==> src/rtl/hwpe_dma_loader.sv <==
// hwpe_dma_loader: preloads the HWPE feature-map and kernel SRAMs from a
// source memory. Phases run in the order fmap half 1, fmap half 2, kernel;
// each read beat is forwarded to the HWPE DMA write port one cycle after it
// arrives, and done pulses once all three phases have completed.
module hwpe_dma_loader #(
    parameter int                ADDR_W     = 16,
    parameter int                SRC_AW     = 32,
    parameter int                LEN_W      = 12,
    parameter logic [ADDR_W-1:0] FMEM_ADDR2 = 16'h0800,
    parameter logic [ADDR_W-1:0] KMEM_BASE  = 16'h1000,
    parameter int                MAX_OUTST  = 4
) (
    input  logic              clk,
    input  logic              rst,
    input  logic              start,
    input  logic [SRC_AW-1:0] fmap_src,
    input  logic [LEN_W-1:0]  fmap_beats,
    input  logic [SRC_AW-1:0] fmap2_off,
    input  logic [SRC_AW-1:0] kern_src,
    input  logic [LEN_W-1:0]  kern_beats,
    output logic              rd_cmd_valid,
    input  logic              rd_cmd_ready,
    output logic [SRC_AW-1:0] rd_cmd_addr,
    input  logic              rd_rsp_valid,
    output logic              rd_rsp_ready,
    input  logic [63:0]       rd_rsp_data,
    input  logic              rd_rsp_err,
    output logic              dma_wen,
    output logic [ADDR_W-1:0] dma_wa,
    output logic [63:0]       dma_wd,
    output logic              busy,
    output logic              done,
    output logic              err
);

    typedef enum logic [2:0] {IDLE, F1, F2, KR, FIN} state_t;

    localparam logic [LEN_W-1:0] OUTST_LIMIT = LEN_W'(MAX_OUTST);
    localparam logic [LEN_W-1:0] ONE         = LEN_W'(1);

    state_t            state;
    logic [SRC_AW-1:0] cfg_fmap_src;
    logic [SRC_AW-1:0] cfg_fmap2_src;
    logic [SRC_AW-1:0] cfg_kern_src;
    logic [LEN_W-1:0]  cfg_fmap_beats;
    logic [LEN_W-1:0]  cfg_kern_beats;
    logic [LEN_W-1:0]  cmd_cnt;
    logic [LEN_W-1:0]  rsp_cnt;

    logic              in_phase;
    logic [LEN_W-1:0]  cur_beats;
    logic [SRC_AW-1:0] cur_src;
    logic [ADDR_W-1:0] cur_dst;
    logic [LEN_W-1:0]  outst;
    logic              cmd_fire;
    logic              rsp_fire;
    logic              rsp_last;
    state_t            next_phase;

    // Select the source/destination bases and beat count of the active phase
    // and work out which phase follows it, skipping zero-length phases.
    always_comb begin
        in_phase   = 1'b0;
        cur_beats  = '0;
        cur_src    = '0;
        cur_dst    = '0;
        next_phase = FIN;
        case (state)
            F1: begin
                in_phase   = 1'b1;
                cur_beats  = cfg_fmap_beats;
                cur_src    = cfg_fmap_src;
                cur_dst    = '0;
                next_phase = F2;
            end
            F2: begin
                in_phase   = 1'b1;
                cur_beats  = cfg_fmap_beats;
                cur_src    = cfg_fmap2_src;
                cur_dst    = FMEM_ADDR2;
                next_phase = (cfg_kern_beats != '0) ? KR : FIN;
            end
            KR: begin
                in_phase   = 1'b1;
                cur_beats  = cfg_kern_beats;
                cur_src    = cfg_kern_src;
                cur_dst    = KMEM_BASE;
                next_phase = FIN;
            end
            default: begin
                in_phase   = 1'b0;
            end
        endcase
    end

    assign outst        = cmd_cnt - rsp_cnt;
    assign rd_cmd_valid = in_phase && (cmd_cnt < cur_beats) && (outst < OUTST_LIMIT);
    assign rd_cmd_addr  = cur_src + (SRC_AW'(cmd_cnt) << 3);
    assign rd_rsp_ready = in_phase;
    assign busy         = (state != IDLE);
    assign done         = (state == FIN);
    assign cmd_fire     = rd_cmd_valid && rd_cmd_ready;
    assign rsp_fire     = rd_rsp_valid && rd_rsp_ready;
    assign rsp_last     = rsp_fire && ((rsp_cnt + ONE) == cur_beats);

    // Phase sequencer: latches the configuration on start, counts commands
    // and responses, and moves on when the last response of a phase lands.
    always_ff @(posedge clk) begin
        if (rst) begin
            state          <= IDLE;
            cfg_fmap_src   <= '0;
            cfg_fmap2_src  <= '0;
            cfg_kern_src   <= '0;
            cfg_fmap_beats <= '0;
            cfg_kern_beats <= '0;
            cmd_cnt        <= '0;
            rsp_cnt        <= '0;
        end else begin
            case (state)
                IDLE: begin
                    if (start) begin
                        cfg_fmap_src   <= fmap_src;
                        cfg_fmap2_src  <= fmap_src + fmap2_off;
                        cfg_kern_src   <= kern_src;
                        cfg_fmap_beats <= fmap_beats;
                        cfg_kern_beats <= kern_beats;
                        cmd_cnt        <= '0;
                        rsp_cnt        <= '0;
                        if (fmap_beats != '0)
                            state <= F1;
                        else if (kern_beats != '0)
                            state <= KR;
                        else
                            state <= FIN;
                    end
                end
                F1, F2, KR: begin
                    if (rsp_last) begin
                        cmd_cnt <= '0;
                        rsp_cnt <= '0;
                        state   <= next_phase;
                    end else begin
                        if (cmd_fire)
                            cmd_cnt <= cmd_cnt + ONE;
                        if (rsp_fire)
                            rsp_cnt <= rsp_cnt + ONE;
                    end
                end
                FIN: begin
                    state <= IDLE;
                end
                default: begin
                    state <= IDLE;
                end
            endcase
        end
    end

    // Write port and sticky error: each accepted beat is written one cycle
    // later at the phase destination base plus its beat offset.
    always_ff @(posedge clk) begin
        if (rst) begin
            dma_wen <= 1'b0;
            dma_wa  <= '0;
            dma_wd  <= '0;
            err     <= 1'b0;
        end else begin
            dma_wen <= 1'b0;
            if (rsp_fire) begin
                dma_wen <= 1'b1;
                dma_wa  <= cur_dst + (ADDR_W'(rsp_cnt) << 3);
                dma_wd  <= rd_rsp_data;
                if (rd_rsp_err)
                    err <= 1'b1;
            end
            if (state == IDLE && start)
                err <= 1'b0;
        end
    end

endmodule

==> config.mk <==
export PLATFORM = asap7
export DESIGN_NAME = hwpe_dma_loader
export DESIGN_NICKNAME = d
export VERILOG_FILES = /design/src/rtl/hwpe_dma_loader.sv
export SDC_FILE = /design/constraint.sdc
export NUM_CORES = 1
export LEC_CHECK = 0
export ABC_AREA = 1
export BUFFER_PORTS_ARGS = -buffer_cell BUFx4_ASAP7_75t_R
export CORE_MARGIN = 2
export CORE_UTILIZATION = 43
export CORNER = BC
export CTS_BUF_LIST = BUFx8_ASAP7_75t_R
export CTS_CLUSTER_DIAMETER = 5
export CTS_CLUSTER_SIZE = 24
export DETAILED_ROUTE_END_ITERATION = 16
export GPL_ROUTABILITY_DRIVEN = 0
export GPL_TIMING_DRIVEN = 0
export PLACE_DENSITY = 0.66
export SLEW_MARGIN = 20
export SYNTH_ARGS = -nofsm -noshare
export SYNTH_HDL_FRONTEND = slang
export SYNTH_SLANG_ARGS = --single-unit
==> constraint.sdc <==
# times in ps, capacitances in fF
create_clock -name clk -period 870 [get_ports clk]
set_clock_uncertainty 5 [all_clocks]
set_input_delay 174 -clock clk [delete_from_list [all_inputs] [get_ports clk]]
set_output_delay 174 -clock clk [all_outputs]
set_load 2 [all_outputs]
==> After elaboration in Yosys (flattened, before gate mapping) <==
Index checks and enable logic that the tools add are counted.
{ "classes": {"div": 0, "bitwise_logic": 0, "n_reduce_logical": 20, "shift": 0, "multipliers": 0, "n_lt_le_gt_ge": 2, "muxes": 19, "eq_ne": 9, "add_sub_neg": 6} }
{ "ops": {"columns": ["operator", "count"], "rows": [
  ["case mux 32 bit (3 select lines)", 1],
  ["case mux 12 bit (2 select lines)", 3],
  ["2-to-1 mux 12 bit", 5],
  ["nonzero test 12 bit", 3],
  ["adder 32 x 15 -> 32 bit", 1],
  ["adder 32 bit", 1],
  ["case mux 13 bit (2 select lines)", 1],
  ["adder 12 x 1 -> 12 bit, second input constant", 2],
  ["adder 16 x 15 -> 16 bit", 1],
  ["2-to-1 mux 3 bit", 5],
  ["== test 12 bit", 1],
  ["less-than comparator 12 bit", 1],
  ["less-than comparator 12 x 3 -> 1 bit, second input constant", 1],
  ["case mux 3 bit (2 select lines)", 2],
  ["subtractor 12 bit", 1],
  ["== test 3 x 2 -> 1 bit, second input constant", 2],
  ["logical AND 1 bit", 6],
  ["!= test 3 x 1 -> 1 bit, second input constant", 2],
  ["AND reduction 2 bit", 3],
  ["AND reduction 3 bit", 2],
  ["OR reduction 2 bit", 2],
  ["== test 3 x 1 -> 1 bit, second input constant", 1],
  ["== test 3 bit, second input constant", 1],
  ["zero test 3 bit", 1],
  ["6 further kinds", 7]
]} }
{ "totals": {"ram_bits": 0, "word_cells": 68, "mem_count": 0, "rom_bits": 0, "ff_bits": 229, "latchBits": 0} }

==> Depth between registers and ports, before layout <==
Gate-level depths: netlist of run 1.
{ "depth": {"word_depth": 10, "ltp_mapped": 18} }

==> Worst setup path after synthesis of run 1 <==
Ideal clock, no wire load.
{ "synth_path": {"kind": "flip-flop to output port", "startpoint": "reg state[1]", "endpoint": "out rd_cmd_addr[23]", "path_stages_with_launch": 18, "t_arrival_ps": 340.5, "path_buffers": 2, "slack_ps": 350.5, "path_cell_list": "DFFHQNx1 BUFx12f NAND2x2 NOR2x2 BUFx2 AO32x1 AO21x1 NAND2x1 INVx1 FAx1 INVx1 NAND2x1 AOI21x1 AO21x2 NAND2x2 AOI21x1 NAND2x1 XOR2x2"} }
{ "synth_between": {"elab_chain_cells": 3} }
{ "synth_lines": {"columns": ["item", "line", "source"], "rows": [
  ["from (decl)", "41", "state_t state;"],
  ["from (signal assigned)", "141", "state <= next_phase;"],
  ["== test 3 x 2 -> 1 bit or == test 3 x 1 -> 1 bit (tied branches)", "68", "case (state)"],
  ["case mux 32 bit (3 select lines) *", "68", null],
  ["adder 32 x 15 -> 32 bit *", "98", "assign rd_cmd_addr = cur_src + (SRC_AW'(cmd_cnt) << 3);"],
  ["to (decl)", "23", "output logic [SRC_AW-1:0] rd_cmd_addr,"]
]} }
Every way passes the cells marked *; elsewhere a longest branch is shown, timed or not.

==> Worst setup path after layout of run 1 <==
{ "layout_path": {"startpoint": "reg state[1]", "endpoint": "out rd_cmd_addr[31]"} }
Same word-level chain as after synthesis.

==> results of run 1 <==
metal layers:
metal  GRT usage [%]  routed length, µm  vias up
M6                 0                  0        0
M3             20.72               2842      930
M1                 -                  -     6331
M2             20.90               2171     8511
M5             3.194                314        2
M4             3.596                604      251
M7                 0                  0        -
worst max-delay path by stage:
stage / to / slack (ps)
floorplan: rd_cmd_addr[23] / 350
global placement: rd_cmd_addr[31] / 292
detailed placement: rd_cmd_addr[31] / 291
CTS: rd_cmd_addr[31] / 215
global route: rd_cmd_addr[31] / 198
finish: rd_cmd_addr[31] / 216
kinds of logic after synthesis:
| logic type | after synthesis | synth area share, % |
|---|---|---|
| other | 1 | 0.02041 |
| xor gates and xnor gates | 130 | 9.750 |
| adders and majority gates | 15 | 1.021 |
| AOI/OAI and AO/OA | 551 | 28.56 |
| and+or+nand+nor | 411 | 19.41 |
| DFF | 226 | 30.75 |
| buffers and inverters | 410 | 10.48 |
worst max-delay path: cells and delay by family (launching register included):
kind	cells	cell delay, ps
adders and majority gates	1	16
and+or+nand+nor	6	98
AOI/OAI and AO/OA	5	120
buffers and inverters	5	98
xor gates and xnor gates	1	21
DFF	1	44
cell usage in the layout (no fill, tap or decap), types with 4 or more instances in the layout:
master,n
BUFx4,304
INVx1,303
DFFHQNx1,226
OA21x2,189
AND2x2,106
XOR2x2,100
NOR2x1,99
AO22x1,99
AO21x1,91
NAND2x1,81
BUFx2,76
AOI21x1,75
OAI21x1,50
BUFx8,33
XNOR2x2,27
NOR2x2,24
AND3x1,19
NAND3x1,19
INVx2,14
AO32x1,13
MAJx2,12
AOI22x1,10
AND2x4,10
AND4x1,9
NAND2x2,8
OA22x2,8
OR4x1,8
BUFx6f,7
AO221x1,7
OR2x2,7
NOR3x1,7
INVx5,6
BUFx3,5
BUFx12f,4
OR3x1,4
INVx3,4
Yosys cell counts, types with 3 or more instances:
master,number
OR4x1,8
XOR2x2,100
OA21x2,189
AND4x1,9
AND2x4,10
AO22x1,99
AOI22x1,10
NAND3x2,3
XNOR2x2,27
DFFHQNx1,226
XOR2x1,3
AO32x1,13
NAND3x1,19
INVx1,302
OAI21x1,50
AND3x1,19
OR2x2,7
AO221x1,7
AND2x2,106
BUFx3,5
OR3x1,4
AO21x1,91
OA22x2,8
BUFx2,76
AOI21x1,75
NAND2x2,8
NOR2x1,99
NOR2x2,24
BUFx12f,4
MAJx2,12
OA211x2,3
FAx1,3
BUFx6f,7
NAND2x1,81
INVx2,11
NOR3x1,7
power by group through the flow:
stage / registers, µW / clock network (µW) / logic [µW]
4_1_cts: 664 / 404 / 1340
2_1_floorplan: 672 / 0 / 1060
6_report: 663 / 402 / 1340
5_1_grt: 669 / 419 / 1390
3_3_place_gp: 678 / 0 / 1330
3_5_place_dp: 678 / 0 / 1340
flip-flops by register name, summed over array words and instances, names as in the netlist:
register        count
cfg_kern_src       32
cfg_fmap_src       32
dma_wa             13
state               3
cfg_fmap2_src      32
cfg_kern_beats     12
cmd_cnt            12
rsp_cnt            12
dma_wen             1
dma_wd             64
cfg_fmap_beats     12
err                 1
layout make-up:
class	count	area, µm²
Tap cell	164	4.782
Clock buffer	33	5.774
Fill cell	2580	231.8
Timing Repair Buffer	304	31.03
Tie cell	3	0.1312
Clock inverter	25	4.855
Buffer	93	8.165
Multi-Input combinational cell	1107	125.9
Sequential cell	226	65.90
Inverter	317	14.29
stage by stage:
stage	power, µW	instance area [µm²]
after detailed placement	2018	250.2
after CTS	2411	260.8
after global routing	2480	260.8
after global placement	2009	250.2
after floorplan	1736	214.4
final	2405	260.8
==> metrics, run 1 <==
run status completed; sequential area share after synthesis 30.75%; clock root cell BUFx8; static leakage 0.1753 µW; Post-Syn Area 214.3 µm²; final hold violations 0; first-pass GRT wire length 8.681 mm; CP Cell Sequence BUFx12f, NAND2x2, NOR2x2, BUFx2, AO32x1, AO21x1, NAND2x1, INVx1, FAx1, INVx1, NAND2x1, AOI21x1, AO21x2, NAND2x2, AOI21x1, NAND3x1, XOR2x1, BUFx4; fraction of layout cells with a size suffix above 1 46.11%; reg2reg end cmd_cnt[8]$_SDFFE_PP0P_; dominant cells by area after synthesis DFFHQNx1 (31%), OA21x2 (9.0%), XOR2x2 (7.5%); CP max stage cell DFFHQNx1; max_slew headroom 80.10%; minimum clock period 654.2 ps; post-CTS setup buffers 0; WS Path Type reg -> out; H-tree levels 1; fin nets 2,276; hold wc startpoint cfg_fmap_src[2]$_SDFFE_PP0P_; clock transition at the registers of the reported paths 15 ps; Congestion Overflow GR 0; worst vdd ir 2.847 mV; Initial Utilization 43.50%; hold crit path type reg -> reg; routed wire length 5.931 mm; post-synth cell types 50; Post-DP HPWL 5.005 mm; Switching Share 39.36%; per-cell routed wire length 2.610 µm; Pwr per Cell Area 9220 nW/µm²; Avg Cell Area, Syn 0.1229 µm²; WP data required 691 ps; critical path launch point state[1]$_SDFFE_PP0P_; Worst R2R Start cmd_cnt[2]$_SDFFE_PP0P_; power share of the combinational group 55.7%; Synth Register Bits 226; IO Count 308; vias per cell 7.053; Die Ht 26.32 µm; Worst-Margin Slew 63.67 ps; Clk Latency, worst-skew pair 67 ps; Hold EP cfg_fmap_src[2]$_SDFFE_PP0P_; final setup fails 0; Tcrit/Tclk final 75.20%; crit path max fanout 10; Pins Over Slew Limit 0; P_int 1458 µW; ANT nets after route 0; Setup WS post-layout 215.8 ps; cell total after placement 2,214; CTS tree done; Setup TNS 0 ps; hold depth 2; share of synthesized registers carrying an async set or reset 0%; Layout area overhead 21.71%; critical path arrival 475 ps; CTS Buf Count 31; Crit path largest cell delay 44 ps; # rows 82; DRC viols 0; Post-Synthesis Cells 1,744; CTS max path bufs 3; CTS sink count 226; Psw 946.4 µW; Place WS 291.1 ps; Non-Filler Instances 2,272; Core Region 492.6 µm²; Most used DFF post-synth DFFHQNx1; chip width 26.32 µm; first drt pass iteration count 5; Highest Clock Rate 1529 MHz; yosys warns 1; hold_buf cts 0; r2r setup slk 524 ps; Yosys top cell by area DFFHQNx1; share of power burned in registers 27.6%; top cell type's share of synthesized area 30.75%; Die ar. 692.9 µm²; diodes inserted 0; startpoint types flip-flop; Total Routing Usage GR 9.966%; hold slack final 38.12 ps; final core utilization 52.95%; CP Capture Type output pin; clock share of power 16.7%; port bufs 304; largest net degree at the start of global routing 18; max cap viols 0; RSZ-0062 raised after global routing false; vias in the first global route 14,620; vias 16,030; DRT iter0 DRCs 236; Reg2Reg Depth 17; Post-CTS Resized 0
Note: power is estimated with default switching activity, not from simulation.
==> inputs of run 2 (changes only) <==
==> constraint.sdc (replaced) <==
# times in ps, capacitances in fF
create_clock -name clk -period 604 [get_ports clk]
set_clock_uncertainty 5 [all_clocks]
set_input_delay 120.8 -clock clk [delete_from_list [all_inputs] [get_ports clk]]
set_output_delay 120.8 -clock clk [all_outputs]
set_load 2 [all_outputs]
==> run 2 against run 1 <==
Net effect: sequential share of layout area about the same; sequential power up 44%; register-to-register slack worse by 270 ps; cell count unchanged; setup slack worse by 190 ps; power up 44%; critical path type unchanged; largest cell class unchanged.
==> metrics, run 2 (synthesized netlist as in run 1, its figures left out) <==
Tcrit/Tclk final 96.32%; DRC viols 0 (unchanged); per-cell routed wire length 2.608 µm (was 2.610 µm); clock transition at the registers of the reported paths 16 ps (was 15 ps); vias 16,020 (was 16,030); final setup fails 0 (unchanged); ANT nets after route 0 (unchanged); vias in the first global route 14,620 (unchanged); max_slew headroom 79.49% (was 80.10%); Die ar. 692.9 µm² (unchanged); DRT iter0 DRCs 244 (was 236); most frequent cells in the layout BUFx4 (304), INVx1 (303), DFFHQNx1 (226) (unchanged); # rows 82 (unchanged); Initial Utilization 43.50% (unchanged); most common cell after layout, fill and taps aside BUFx4 (unchanged); largest net degree at the start of global routing 18 (unchanged); routed wire length 5.925 mm (was 5.931 mm); critical path arrival 456 ps (was 475 ps); Total Routing Usage GR 9.966% (unchanged); Setup TNS 0 ps (unchanged); Largest Register dma_wd (unchanged); worst vdd ir 4.106 mV (was 2.847 mV); diodes inserted 0 (unchanged); CTS tree done (unchanged); chip width 26.32 µm (unchanged); hold_buf cts 0 (unchanged); final core utilization 52.96% (was 52.95%); Layout area overhead 21.75% (was 21.71%); first drt pass iteration count 4 (was 5); CTS Buf Count 31 (unchanged); Worst-Margin Slew 65.64 ps (was 63.67 ps); Pins Over Slew Limit 0 (unchanged); WS Path Type reg -> out (unchanged); Clk Latency, worst-skew pair 68 ps (was 67 ps); IO Count 308 (unchanged); port bufs 304 (unchanged); Die Ht 26.32 µm (unchanged); CP Capture Type output pin (unchanged); Core Region 492.6 µm² (unchanged); CTS max path bufs 3 (unchanged); static leakage 0.1754 µW (was 0.1753 µW); run status completed (unchanged); minimum clock period 581.8 ps; fin nets 2,276 (unchanged); # fillers 2,581 (was 2,580); crit path max fanout 18 (was 10); max cap viols 0 (unchanged); final hold violations 0 (unchanged); hold crit path type reg -> reg (unchanged); first-pass GRT wire length 8.681 mm (unchanged); CTS sink count 226 (unchanged); Highest Clock Rate 1719 MHz; RSZ-0062 raised after global routing false (unchanged); startpoint types flip-flop (unchanged); Congestion Overflow GR 0 (unchanged); fraction of layout cells with a size suffix above 1 46.11% (unchanged); Pwr per Cell Area 13,270 nW/µm² (was 9220 nW/µm²); Post-DP HPWL 5.005 mm (unchanged); max reg flops 64 (unchanged); vias per cell 7.051 (was 7.053); H-tree levels 1 (unchanged); clock root cell BUFx8 (unchanged); WP data required 478 ps (was 691 ps)
==> run 2: changes by cell type in the layout (fill, tap and decap cells not counted) <==
cell    change
BUFx6f      +1
BUFx2       -1
==> run 2: critical path, cell delays in order, from the launching register on <==
cell and delay (ps):
DFFHQNx1 44, BUFx12f 20, NAND2x2 12, NOR2x2 29, AO32x1 37, AO21x1 23, NAND2x1 13, INVx1 11
FAx1 16, INVx1 14, NAND2x1 13, AOI21x1 13, AO21x2 27, NAND2x2 18, AOI21x1 20, BUFx6f 21
XOR2x2 26, BUFx4 19
==> run 2: metrics by stage <==
step	std cells	instance area [µm²]	setup slack [ps]	power, µW	hold WS (ps)
4_1_cts	2272	260.8	2.027	3473	38.33
3_5_place_dp	2214	250.2	78.25	2906	37.62
6_report	2272	260.9	22.24	3463	38.41
3_3_place_gp	2214	250.2	79.60	2894	37.68
2_1_floorplan	1746	214.4	137.7	2500	36.52
5_1_grt	2272	260.9	8.330	3571	39.38
==> run 2: cell type report <==
class / count / area [µm²] / area share, %
Multi-Input combinational cell: 1107 / 125.9 / 48.25
Buffer: 92 / 8.092 / 3.102
Clock inverter: 25 / 4.855 / 1.861
Inverter: 317 / 14.29 / 5.477
Sequential cell: 226 / 65.90 / 25.26
Timing Repair Buffer: 305 / 31.17 / 11.95
Clock buffer: 33 / 5.774 / 2.213
Tap cell: 164 / 4.782 / 1.833
Tie cell: 3 / 0.1312 / 0.05030
==> run 2: final timing paths <==
kind,endpoint,cells past startpoint,start,slack (ps)
min,cfg_fmap_src[2]$_SDFFE_PP0P_,2,cfg_fmap_src[2]$_SDFFE_PP0P_,38
min reg2reg,cfg_fmap_src[2]$_SDFFE_PP0P_,2,cfg_fmap_src[2]$_SDFFE_PP0P_,38
max,rd_cmd_addr[19],17,state[1]$_SDFFE_PP0P_,22
max reg2reg,cmd_cnt[8]$_SDFFE_PP0P_,17,cmd_cnt[2]$_SDFFE_PP0P_,259
==> run 2: repair_timing <==
item | CTS | global route
gates resized for setup | 0 | 0
endpoints found under the hold margin | 0 | 0
endpoints found under the setup margin | 0 | 6
setup buffers | 0 | 1
==> run 2: power by group <==
group          total [µW]  switching [µW]  leakage [µW]  internal (µW)
registers             956            74.5        0.0368            881
logic                1930             995         0.131            933
clock network         579             294       0.00748            285
==> run 2: per-layer routing <==
metal	routed length, µm	track usage, %	up-vias
M7	0	0	-
M6	0	0	0
M5	315	3.194	2
M4	610	3.596	255
M3	2835	20.72	925
M2	2164	20.90	8508
M1	-	-	6331
